### src/rtl/gbuff_pkg.sv
// Shared defaults and state encoding for the global-buffer reader.
package gbuff_pkg;

   localparam int WORD_SIZE_DEF = 32;
   localparam int INDX_SIZE_DEF = 8;
   localparam int LEN_SIZE_DEF  = 9;

   typedef enum logic [1:0] {
      ST_IDLE  = 2'd0,
      ST_RUN   = 2'd1,
      ST_DRAIN = 2'd2,
      ST_DONE  = 2'd3
   } gb_state_t;

endpackage

### src/rtl/gbuff_skid_fifo.sv
// Two-entry FIFO that absorbs buffer read data while the stream is stalled.
module gbuff_skid_fifo
   import gbuff_pkg::*;
#(
   parameter int WIDTH = WORD_SIZE_DEF
) (
   input  logic             clk,
   input  logic             rst_n,
   input  logic             i_push,
   input  logic [WIDTH-1:0] i_data,
   input  logic             i_pop,
   output logic [WIDTH-1:0] o_data,
   output logic             o_full,
   output logic             o_empty
);

   logic [WIDTH-1:0] r_mem [2];
   logic             r_wr_ptr;
   logic             r_rd_ptr;
   logic [1:0]       r_count;
   logic             w_push;
   logic             w_pop;

   // A push into a full FIFO is only accepted if the head leaves in the same cycle.
   assign w_push  = i_push && (!o_full || i_pop);
   assign w_pop   = i_pop && !o_empty;
   assign o_full  = (r_count == 2'd2);
   assign o_empty = (r_count == 2'd0);
   assign o_data  = r_mem[r_rd_ptr];

   // Storage needs no reset; occupancy tracking decides what is visible.
   always_ff @(posedge clk) begin
      if (w_push) r_mem[r_wr_ptr] <= i_data;
   end

   // Pointer and occupancy bookkeeping.
   always_ff @(posedge clk or negedge rst_n) begin
      if (!rst_n) begin
         r_wr_ptr <= 1'b0;
         r_rd_ptr <= 1'b0;
         r_count  <= 2'd0;
      end else begin
         if (w_push) r_wr_ptr <= ~r_wr_ptr;
         if (w_pop)  r_rd_ptr <= ~r_rd_ptr;
         unique case ({w_push, w_pop})
            2'b10:   r_count <= r_count + 2'd1;
            2'b01:   r_count <= r_count - 2'd1;
            default: r_count <= r_count;
         endcase
      end
   end

endmodule

### src/rtl/gbuff_reader.sv
// Streams a contiguous run of global-buffer words out on a valid/ready port.
//
// state    | meaning
// ---------+---------------------------------------------------------
// ST_IDLE  | waiting for start; first read launched with the start
// ST_RUN   | issuing reads, throttled by the 2-word credit
// ST_DRAIN | all reads issued, waiting for the stream to accept them
// ST_DONE  | one-cycle done pulse
module gbuff_reader
   import gbuff_pkg::*;
#(
   parameter int WORD_SIZE = WORD_SIZE_DEF,
   parameter int INDX_SIZE = INDX_SIZE_DEF,
   parameter int LEN_SIZE  = LEN_SIZE_DEF
) (
   input  logic                 clk,
   input  logic                 rst,
   input  logic                 start,
   input  logic [INDX_SIZE-1:0] base,
   input  logic [LEN_SIZE-1:0]  len,
   output logic                 busy,
   output logic                 done,
   output logic                 gb_wr_en,
   output logic [INDX_SIZE-1:0] gb_index,
   input  logic [WORD_SIZE-1:0] gb_data_out,
   output logic                 m_valid,
   output logic [WORD_SIZE-1:0] m_data,
   input  logic                 m_ready
);

   gb_state_t            r_state;
   gb_state_t            w_state_next;
   logic [INDX_SIZE-1:0] r_addr;
   logic [INDX_SIZE-1:0] r_last_idx;
   logic [LEN_SIZE-1:0]  r_issue_cnt;
   logic [LEN_SIZE-1:0]  r_acc_cnt;
   logic [LEN_SIZE-1:0]  w_acc_next;
   logic                 r_rd_pend;
   logic                 w_fifo_full;
   logic                 w_fifo_empty;
   logic [1:0]           w_occ;
   logic [2:0]           w_occ_after;
   logic                 w_pop;
   logic                 w_issue_first;
   logic                 w_issue_run;
   logic                 w_issue;
   logic [INDX_SIZE-1:0] w_issue_idx;
   logic                 w_acc_dec;

   // The first read goes out in the cycle start is accepted so the first
   // word reaches the stream two cycles later; later reads come from RUN.
   // The credit counts occupancy after this cycle's pop plus the read in
   // flight, which keeps at most two words outstanding yet sustains one
   // word per cycle while the stream is ready.
   assign w_pop         = m_valid && m_ready;
   assign w_occ         = w_fifo_full ? 2'd2 : (w_fifo_empty ? 2'd0 : 2'd1);
   assign w_occ_after   = {1'b0, w_occ} - {2'b00, w_pop} + {2'b00, r_rd_pend};
   assign w_issue_first = (r_state == ST_IDLE) && start && (len != '0);
   assign w_issue_run   = (r_state == ST_RUN) && (r_issue_cnt != '0) && (w_occ_after < 3'd2);
   assign w_issue       = w_issue_first || w_issue_run;
   assign w_issue_idx   = w_issue_first ? base : r_addr;
   assign gb_index      = w_issue ? w_issue_idx : r_last_idx;
   assign w_acc_dec     = w_pop && (r_acc_cnt != '0);
   assign w_acc_next    = w_acc_dec ? (r_acc_cnt - 1'b1) : r_acc_cnt;
   assign m_valid       = !w_fifo_empty;

   // State register.
   always_ff @(posedge clk or negedge rst) begin
      if (!rst) r_state <= ST_IDLE;
      else      r_state <= w_state_next;
   end

   // Next-state decode.
   always_comb begin
      w_state_next = r_state;
      unique case (r_state)
         ST_IDLE:  if (start) w_state_next = (len == '0) ? ST_DONE : ST_RUN;
         ST_RUN: begin
            if (w_acc_next == '0)        w_state_next = ST_DONE;
            else if (r_issue_cnt == '0)  w_state_next = ST_DRAIN;
         end
         ST_DRAIN: if (w_acc_next == '0) w_state_next = ST_DONE;
         ST_DONE:  w_state_next = ST_IDLE;
         default:  w_state_next = ST_IDLE;
      endcase
   end

   // Status outputs decoded from state.
   always_comb begin
      busy     = (r_state == ST_RUN) || (r_state == ST_DRAIN);
      done     = (r_state == ST_DONE);
      gb_wr_en = 1'b0;
   end

   // Address, issue and accept counters plus the read-in-flight flag.
   always_ff @(posedge clk or negedge rst) begin
      if (!rst) begin
         r_addr      <= '0;
         r_last_idx  <= '0;
         r_issue_cnt <= '0;
         r_acc_cnt   <= '0;
         r_rd_pend   <= 1'b0;
      end else begin
         r_rd_pend <= w_issue;
         if (w_issue) r_last_idx <= w_issue_idx;
         if (w_issue_first) begin
            r_addr      <= base + 1'b1;
            r_issue_cnt <= len - 1'b1;
            r_acc_cnt   <= len;
         end else begin
            if (w_issue_run) begin
               r_addr      <= r_addr + 1'b1;
               r_issue_cnt <= r_issue_cnt - 1'b1;
            end
            r_acc_cnt <= w_acc_next;
         end
      end
   end

   gbuff_skid_fifo #(
      .WIDTH (WORD_SIZE)
   ) u_fifo (
      .clk     (clk),
      .rst_n   (rst),
      .i_push  (r_rd_pend),
      .i_data  (gb_data_out),
      .i_pop   (w_pop),
      .o_data  (m_data),
      .o_full  (w_fifo_full),
      .o_empty (w_fifo_empty)
   );

endmodule

### config.mk
export PLATFORM = ihp-sg13g2
export DESIGN_NAME = gbuff_reader
export DESIGN_NICKNAME = d
export VERILOG_FILES = /design/src/rtl/gbuff_pkg.sv /design/src/rtl/gbuff_skid_fifo.sv /design/src/rtl/gbuff_reader.sv
export SDC_FILE = /design/constraint.sdc
export NUM_CORES = 1
export LEC_CHECK = 0
export ABC_AREA = 1
export BUFFER_PORTS_ARGS = -buffer_cell sg13g2_buf_1
export CAP_MARGIN = 5
export CORE_MARGIN = 20
export CORE_UTILIZATION = 45
export CTS_BUF_LIST = sg13g2_buf_8
export CTS_CLUSTER_DIAMETER = 80
export DETAILED_ROUTE_END_ITERATION = 10
export GPL_TIMING_DRIVEN = 0
export MAX_ROUTING_LAYER = Metal4
export PLACE_DENSITY = 0.69
export SETUP_SLACK_MARGIN = 0.5
export SLEW_MARGIN = 25
export SYNTH_ARGS = -nofsm -noshare
export SYNTH_HDL_FRONTEND = slang
export SYNTH_HIERARCHICAL = 1
export SYNTH_SLANG_ARGS = --single-unit
### constraint.sdc
create_clock -name clk -period 1.5 [get_ports clk]
set_input_delay 0.15 -clock clk [delete_from_list [all_inputs] [get_ports clk]]
set_output_delay 0.15 -clock clk [all_outputs]
set_load 0.1 [all_outputs]
### After elaboration in Yosys (flattened, before gate mapping)

Memory sizes are Yosys's and may differ from the RTL's.
Index checks and enable logic that the tools add are counted.
W data, S select, Z words.

| operators by class | value |
|---|---|
| bitwise gates (word level) | 2 |
| reduce and logical (&&, ||, !) cells | 24 |
| $lt $le $gt $ge | 1 |
| equality and inequality tests | 9 |
| add/subtract/negate cells | 9 |
| multiplexer cells | 19 |

Operators with widths:

| operator | count |
|---|---|
| $mux W9 | 4 |
| $mux W8 | 4 |
| $logic_not A9 Y1 | 3 |
| $reduce_bool A9 Y1 | 3 |
| $sub A9 B1 Y9 const B | 3 |
| $add A8 B1 Y8 const B | 2 |
| $mux W2 | 6 |
| $eq A2 B2 Y1 const B | 4 |
| $logic_and A1 B1 Y1 | 8 |
| $pmux W2 S4 | 1 |
| $eq A2 B1 Y1 const B | 2 |
| $logic_not A2 Y1 | 2 |
| $ne A2 B2 Y1 const B | 2 |
| $pmux W2 S2 | 1 |
| $reduce_bool A2 Y1 | 2 |
| $add A3 B1 Y3 | 1 |
| $logic_or A1 B1 Y1 | 3 |
| $lt A3 B2 Y1 const B | 1 |
| $mux W1 | 3 |
| $ne A3 B1 Y1 const B | 1 |
| $reduce_and A3 Y1 | 1 |
| $sub A2 B1 Y3 | 1 |
| $add A2 B1 Y2 const B | 1 |
| $logic_not A1 Y1 | 2 |
| other kinds (2) | 3 |

| word-level totals | value |
|---|---|
| memories | 1 |
| register bits | 41 |
| bits in writable memories | 64 |
| input port bits | 53 |

Memory list:

| name | words | width | read ports | clocked after memory_dff | write ports | RTL line | RTL |
|---|---|---|---|---|---|---|---|
| u_fifo.r_mem | 2 | 32 | 1 | 0 | 1 | gbuff_skid_fifo.sv:17 | `logic [WIDTH-1:0] r_mem [2];` |

### Depth between registers and ports, before layout

Gate-level depths: netlist (run 1).

| logic depth | value |
|---|---|
| word-level depth | 9 |
| mapped depth | 16 |
| depth with buffers taken out | 15 |

### Hierarchy

The synthesis (run 1) kept the hierarchy.

Modules (own cells, without submodules):

| module | sequential area each (um2) | cells each | instances | area an instance (um2) |
|---|---|---|---|---|
| gbuff_skid_fifo | 3,331.2 | 302 | 1 | 5,807.9 |
| gbuff_reader | 1,812.6 | 264 | 1 | 3,848.3 |

### Least setup slack after synthesis (run 1)

OpenSTA, ideal clock, no wires.

| timing | value |
|---|---|
| path type | register to register |
| start | register u_fifo.r_count[1] |
| end | register r_last_idx[2] |
| clock period less this slack | 2,097 ps |
| arrival | 1,741 ps |
| path buffers | 1 |
| path slack | -597 ps |
| library setup time | 356 ps |
| cell stages (with the launch flop) | 8 |
| cell sequence | dfrbpq_1 > nor2_1 > inv_2 > nand2_1 > a22oi_1 > a21oi_2 > buf_1 > o21ai_1 |

| between the ends | value |
|---|---|
| word-level cells in the longest chain between the ends | 9 |

RTL lines:

| item | RTL line | RTL |
|---|---|---|
| start: declaration | gbuff_skid_fifo.sv:20 | `logic [1:0] r_count;` |
| start signal: assignment | gbuff_skid_fifo.sv:46 | `2'b10: r_count <= r_count + 2'd1;` |
| start signal: assignment | gbuff_skid_fifo.sv:47 | `2'b01: r_count <= r_count - 2'd1;` |
| start signal: assignment | gbuff_skid_fifo.sv:48 | `default: r_count <= r_count;` |
| $logic_not A2 Y1 | gbuff_skid_fifo.sv:28 | `assign o_empty = (r_count == 2'd0);` |
| net w_fifo_empty | gbuff_reader.sv:40 | `logic w_fifo_empty;` |
| $logic_not A1 Y1 | gbuff_reader.sv:65 | `assign m_valid = !w_fifo_empty;` |
| net m_valid | gbuff_reader.sv:26 | `output logic m_valid,` |
| $logic_and A1 B1 Y1 | gbuff_reader.sv:55 | `assign w_pop = m_valid && m_ready;` |
| $sub A2 B1 Y3 | gbuff_reader.sv:57 | `assign w_occ_after = {1'b0, w_occ} - {2'b00, w_pop} + {2'b00, r_rd_pend};` |
| $add A3 B1 Y3 | gbuff_reader.sv:57 |  |
| $lt A3 B2 Y1 | gbuff_reader.sv:59 | `assign w_issue_run = (r_state == ST_RUN) && (r_issue_cnt != '0) && (w_occ_after < 3'd2);` |
| $logic_and A1 B1 Y1 | gbuff_reader.sv:59 |  |
| $logic_or A1 B1 Y1 | gbuff_reader.sv:60 | `assign w_issue = w_issue_first \|\| w_issue_run;` |
| $mux W8 | - |  |
| net gb_index[2] | gbuff_reader.sv:24 | `output logic [INDX_SIZE-1:0] gb_index,` |
| end signal: assignment | gbuff_reader.sv:105 | `if (w_issue) r_last_idx <= w_issue_idx;` |
| end: declaration | gbuff_reader.sv:34 | `logic [INDX_SIZE-1:0] r_last_idx;` |

The timed path passes the listed nets, and every way through them passes these cells.
A chain may end at the register's enable or synchronous reset.

### Final worst setup path (run 1)

| timing | value |
|---|---|
| start | register r_state[1] |
| end | register r_addr[7] |

| between the ends | value |
|---|---|
| word-level cells in the longest chain between the ends | 4 |

RTL lines:

| item | RTL line | RTL |
|---|---|---|
| start: declaration | gbuff_reader.sv:31 | `gb_state_t r_state;` |
| start signal: assignment | gbuff_reader.sv:70 | `else r_state <= w_state_next;` |
| $eq A2 B1 Y1 or $logic_not A2 Y1 (tied branches) | gbuff_reader.sv:59, gbuff_reader.sv:58 |  |
| $logic_and A1 B1 Y1 (on tied branches) (2 in series) | gbuff_reader.sv:59, gbuff_reader.sv:58 |  |
| $reduce_bool A2 Y1 (no line) or $mux W8 (tied branches) | - |  |
| end signal: assignment | gbuff_reader.sv:107 | `r_addr <= base + 1'b1;` |
| end signal: assignment | gbuff_reader.sv:112 | `r_addr <= r_addr + 1'b1;` |
| end: declaration | gbuff_reader.sv:33 | `logic [INDX_SIZE-1:0] r_addr;` |

Several ways; a longest one is shown, not always the timed one.

==> results of run 1 <==
-- sequential cells by signal, summed over array words and instances, names as in the netlist --
| name | cells |
|---|---|
| r_acc_cnt | 9 |
| r_addr | 8 |
| r_issue_cnt | 9 |
| r_last_idx | 8 |
| r_rd_pend | 1 |
| r_state | 2 |
| u_fifo/r_count | 2 |
| u_fifo/r_mem | 64 |
| u_fifo/r_rd_ptr | 1 |
| u_fifo/r_wr_ptr | 1 |
-- worst min-delay path by stage --
stage / from / endpoint / slack (ns)
2_1_floorplan: rst / r_acc_cnt[0]$_DFF_PN0_ / 0.25
3_3_place_gp: u_fifo/r_mem[1][28]$_DFFE_PP_ / u_fifo/r_mem[1][28]$_DFFE_PP_ / 0.28
3_5_place_dp: u_fifo/r_mem[0][18]$_DFFE_PP_ / u_fifo/r_mem[0][18]$_DFFE_PP_ / 0.28
4_1_cts: gb_data_out[28] / u_fifo/r_mem[1][28]$_DFFE_PP_ / 0.08
5_1_grt: gb_data_out[29] / u_fifo/r_mem[0][29]$_DFFE_PP_ / 0.08
6_report: gb_data_out[16] / u_fifo/r_mem[1][16]$_DFFE_PP_ / 0.1
-- worst min-delay path, stage by stage --
cell and delay, ns:
buf_1 0.05, inv_1 0.04, o21ai_1 0.06
-- what timing repair did --
item,CTS,global route
setup buffers,71,45
pin swaps,28,34
resized for setup,299,86
setup endpoints to repair,144,148
hold buffers,0,0
-- cell usage after synthesis, drive strengths merged --
library cell,number
nor3,6
and3,1
tiehi,1
mux2,33
o21ai,101
nand4,5
nor4,1
dfrbpq,105
nor2b,10
nand2,126
tielo,1
nor2,25
and2,3
a21o,9
inv,65
xor2,6
a21oi,14
a22oi,1
xnor2,7
nand2b,5
buf,27
nand3,14
-- per-layer routing --
metal | part of all wire | up-vias
Metal1 | - | 2535
Metal2 | 0.58 | 2229
Metal3 | 0.38 | 166
Metal4 | 0.042 | 0
Metal5 | 0 | -
-- power groups by stage --
stage	Clock [W]	Combinational, W	Sequential (W)
detailed placement	0	0.00735	0.00619
finish	0.00158	0.0120	0.00622
CTS	0.00160	0.0108	0.00617
global route	0.00172	0.0126	0.00631
floorplan	0	0.00605	0.00607
global placement	0	0.00708	0.00615
-- cell type report --
cell class	count	area, µm²	share of cell area
Multi-Input combinational cell	367	3940	0.256
Clock buffer	17	401	0.0261
Sequential cell	105	5150	0.335
Clock inverter	15	81.6	0.00531
Inverter	65	399	0.0259
Tie cell	65	472	0.0307
Buffer	27	953	0.0619
Timing Repair Buffer	243	4000	0.260
-- kinds of logic after synthesis --
logic type / after synthesis / share of synthesized area
flops: 105 / 0.533
compound gates: 125 / 0.123
other cells: 2 / 0.00150
buf+inv: 92 / 0.0955
mux: 33 / 0.0620
xor+xnor: 13 / 0.0195
simple gates: 196 / 0.166
-- stage by stage --
stage	utilization	instances	setup slack, ns	area (µm²)
after floorplan	-	629	-0.450	10500
after global placement	0.532	724	-0.451	11200
after detailed placement	0.543	756	-1.00	11400
after CTS	0.689	859	-0.300	14400
after global routing	0.734	904	-0.508	15400
final	0.734	904	-0.374	15400
==> qor.csv, run 1 <==
metric,value,unit
crit_fanout,5,
r2r_end,r_addr[7]$_DFFE_PN0P_,
rsz0062_at_grt,true,
drcViolationCount,0,
syn_to_final_growth,59.4,%
clk_latency,0.24,ns
ir_worst_vdd,16300,µV
nets,944,
rows,38,
crit_start,r_state[1]$_DFFE_PN0P_,
coreArea,21000,µm²
clkSinkCount,105,
synth_area,9660,µm²
route.metal3.wl,8790,µm
first_pass_iters,4,
antenna_found_initial,0,
ant_nets,0,
die_w,186,µm
io_buffers,95,
grt_max_degree,17,
finalPower,0.0198,W
hold_depth,3,
period_share,1.25,
finalHoldViolations,0,
path_delay_family,simple AND/OR/NAND/NOR gates,
p_comb_frac,0.607,
cts_tree,done,
hold_class,primary input to flop,
fmax,0.534,GHz
endpoint,r_addr[7]$_DFFE_PN0P_,
yosysWarnings,4,
clock_skew,0.00626,ns
synth.ff_latch_count,105,
finalSetupTns,-5.16,ns
grtUsagemetal2,0.224,
violations,"fanout limit, setup timing",
drt-metal2-wl,13500,µm
fin_hold_ws,0.0995,ns
wl_metal4,973,µm
grt-busiest-layer,Metal2,
clock_path_buffers,2,
yosysTopAreaCellShare,0.533,
mostFrequentLayoutCell,buf_1,
clockRootBuffer,buf_8,
path_class,flop to flop,
grt.total_usage,0.115,
final_cell_mix,"buf_1 (127), o21ai_1 (101), dfrbpq_1 (100)",
maxCapViolations,0,
tightest_slew,0.244,ns
start_util,0.461,
via_count,4930,
pwr-share-seq,0.313,
worstPathArrival,1.99,ns
crit_slowest_cell,dfrbpq_2,
r2r-start,r_state[1]$_DFFE_PN0P_,
nFillCells,800,
worstPathRequired,1.61,ns
cp.buffers_inverters,6,
grt_pass1_vias,4804,
crit_path_end_kind,flop,
gr-total-overflow,0,
cp_cell_sequence,nor2_2 > nand3_1 > buf_4 > buf_16 > buf_16 > buf_2 > buf_16 > buf_16 > o21ai_1 > nand2_2 > nor2_2 > nand2_2 > nor2_2 > nand3_1 > nand2_1 > nand3_1,
top_level_ports,97,
cellPowerDensity,1290,nW/µm²
clkSlewWorstSetupHoldPaths,0.04,ns
syn_area_per_cell,17.1,µm²
post-route-min-period,1.87,ns
antennaDiodeCount,0,
wirelength,23200,µm
worst_slack,-0.374,ns
grt.metal4_usage,0.00222,
drv_fanout,1,
numCtsBuffers,17,
crit_cells,16,
setup_violations,24,
reg2reg_slack,-0.37,ns
r2r_cells,16,
drive_gt1_frac,0.324,
h-tree-depth,4,
p_leak,532,nW
dieHeight,186,µm
ys_seq_area_frac,0.533,
p_sw_frac,0.373,
gp_congestion,0.669,
status,"finished, violations left",
critPathLaunchType,flop,
synth.area.top_cells,"dfrbpq_1 (53%), o21ai_1 (9.5%), nand2_1 (8.9%)",
nWellTaps,0,
metal3_usage,0.118,
netlist-cell-type-count,34,
via_per_inst,5.45,
wl_per_cell,25.7,µm
worst_path_most_repeated_cell,buf_16,
synth_largest_area_cell,dfrbpq_1,
switching_power,0.00740,W
internal_power,0.0124,W
slew_headroom,0.903,
drt-initial-drc-count,310,
critical-path-max-stage-delay,0.20,ns
synthCells,566,
clkPwrFrac,0.080,
grt_pass1_wl,32700,µm
hpwl,14800,µm
drv_slew,0,
die-area,34800,µm²
(Power assumes the default switching activity.)
==> inputs of run 2 (changes only) <==
==> constraint.sdc (replaced) <==
create_clock -name clk -period 1.5 [get_ports clk]
set_input_delay 0.225 -clock clk [delete_from_list [all_inputs] [get_ports clk]]
set_output_delay 0.225 -clock clk [all_outputs]
set_load 0.1 [all_outputs]
==> qor.csv, run 2 (synthesized netlist as in run 1, its figures left out) <==
metric,value,unit,change
start_util,0.461,,unchanged
mostFrequentLayoutCell,buf_1,,
rsz0062_at_grt,true,,
r2r_cells,22,,+6
fin_util,0.775,,+0.0409
finalHoldViolations,0,,unchanged
clk_latency,0.23,ns,about the same
path_class,flop to flop,,
period_share,1.29,,+0.0380
drv_fanout,1,,unchanged
drive_gt1_frac,0.342,,+0.0175
finalSetupTns,-6.48,ns,-1.32 ns
setup_violations,22,,-8.3%
crit_start,r_state[0]$_DFFE_PN0P_,,
wl_metal4,1910,µm,+96%
critical-path-max-stage-delay,0.19,ns,about the same
nets,971,,+2.9%
largest_reg_flops,64,,unchanged
crit_path_end_kind,flop,,
cp_cell_sequence,nor2_2 > nand3_1 > buf_4 > buf_16 > buf_16 > buf_16 > buf_16 > buf_16 > buf_16 > nand2b_1 > o21ai_1 > nor2_2 > buf_1 > buf_1 > buf_1 > buf_1 > buf_1 > buf_1 > buf_1 > buf_1 > nand2_1 > nand3_1,,
numCtsBuffers,17,,unchanged
grt.total_usage,0.124,,+0.00870
wirelength,25900,µm,+11%
gr-total-overflow,0,,unchanged
worstPathRequired,1.62,ns,about the same
top_level_ports,97,,unchanged
cts_tree,done,,
h-tree-depth,4,,unchanged
gp_congestion,0.645,,-3.7%
clkSlewWorstSetupHoldPaths,0.04,ns,about the same
via_per_inst,5.67,,+4.0%
antenna_found_initial,0,,unchanged
tightest_slew,0.273,ns,+0.0289 ns
antennaDiodeCount,0,,unchanged
worst_slack,-0.431,ns,-0.0570 ns
clockRootBuffer,buf_8,,
holdPathEnd,u_fifo/r_mem[0][6]$_DFFE_PP_,,
violations,"fanout limit, setup timing",,
crit_slowest_cell,dfrbpq_2,,
hpwl,15000,µm,+1.5%
largest-register,u_fifo/r_mem,,
grt_max_degree,17,,unchanged
clkSinkCount,105,,unchanged
grt_pass1_vias,5090,,+6.0%
grt_pass1_wl,34900,µm,+6.8%
fin_area,16200,µm²,+5.6%
rows,38,,unchanged
syn_to_final_growth,68.3,%,
nFillCells,756,,-5.5%
drt-metal2-wl,14800,µm,+9.8%
status,"finished, violations left",,
worstPathArrival,2.05,ns,+0.06 ns
reg2reg_slack,-0.43,ns,-0.06 ns
maxCapViolations,0,,unchanged
coreArea,21000,µm²,unchanged
io_buffers,95,,unchanged
placed_cell_area,11500,µm²,+1.1%
reg_top3,"u_fifo/r_mem x64, r_acc_cnt x9, r_issue_cnt x9",,
fmax,0.518,GHz,-2.9%
hold_depth,3,,unchanged
first_pass_iters,5,,+1
die_w,186,µm,unchanged
hp-start,gb_data_out[6],,
route.metal3.wl,9160,µm,+4.2%
clock_path_buffers,2,,unchanged
drcViolationCount,0,,unchanged
wl_per_cell,27.8,µm,+8.1%
critPathLaunchType,flop,,
via_count,5279,,+7.1%
drv_slew,0,,unchanged
dieHeight,186,µm,unchanged
drt-initial-drc-count,296,,-4.5%
worst_path_most_repeated_cell,buf_1,,
hold_class,primary input to flop,,
die-area,34800,µm²,unchanged
r2r-start,r_state[0]$_DFFE_PN0P_,,
slew_headroom,0.891,,-0.0115
post-route-min-period,1.93,ns,+0.0570 ns
final_cell_mix,"buf_1 (158), o21ai_1 (101), dfrbpq_1 (94)",,
nWellTaps,0,,unchanged
ant_nets,0,,unchanged
fin_hold_ws,0.179,ns,+0.0798 ns
clock_skew,0.00686,ns,+0.000601 ns
r2r_end,r_addr[7]$_DFFE_PN0P_,,
crit_fanout,5,,unchanged
==> run 2: worst max path at each step <==
stage,slack (ns),end,cells past startpoint
after floorplan,-0.52,r_last_idx[6]$_DFF_PN0_,11
after global placement,-0.62,gb_index[2],14
after detailed placement,-1.16,gb_index[7],18
after CTS,-0.26,gb_index[3],9
after global routing,-0.50,r_addr[7]$_DFFE_PN0P_,22
final,-0.43,r_addr[7]$_DFFE_PN0P_,22
==> run 2: repair_timing <==
| action | CTS | global route |
|---|---|---|
| endpoints found under the setup margin | 144 | 147 |
| resized for setup | 273 | 126 |
| hold buffers | 0 | 0 |
| setup buffers | 98 | 44 |
| pin swaps | 30 | 31 |
==> run 2: cell type report <==
cell class                      instances  area, µm²  area share
Sequential cell                       105       5160       0.318
Timing Repair Buffer                  270       4790       0.295
Multi-Input combinational cell        367       3980       0.245
Buffer                                 27        980      0.0603
Tie cell                               65        472      0.0290
Clock buffer                           17        401      0.0247
Inverter                               65        386      0.0238
Clock inverter                         15       81.6     0.00503
==> run 2: critical path: cells and delay by family, from the launching register on <==
family	cells	cell delay [ns]
buffers and inverters	15	1.15
flip-flops	1	0.19
AO/OA/AOI/OAI	1	0.07
AND/OR/NAND/NOR	6	0.39
==> run 2: layer usage <==
layer   GRT usage  share of wire  vias up
Metal5          -              0        -
Metal4    0.00275          0.074        0
Metal3      0.119           0.35      267
Metal2      0.250           0.57     2431
Metal1          -              -     2581
==> run 2: stage by stage <==
stage | instances | worst slack [ns]
2_1_floorplan | 629 | -0.525
3_3_place_gp | 724 | -0.621
3_5_place_dp | 757 | -1.16
4_1_cts | 887 | -0.262
5_1_grt | 931 | -0.504
6_report | 931 | -0.431
Power of run 2 is not shown: default switching activity piles up to over one toggle a cycle in this logic, so the estimate is an artifact.
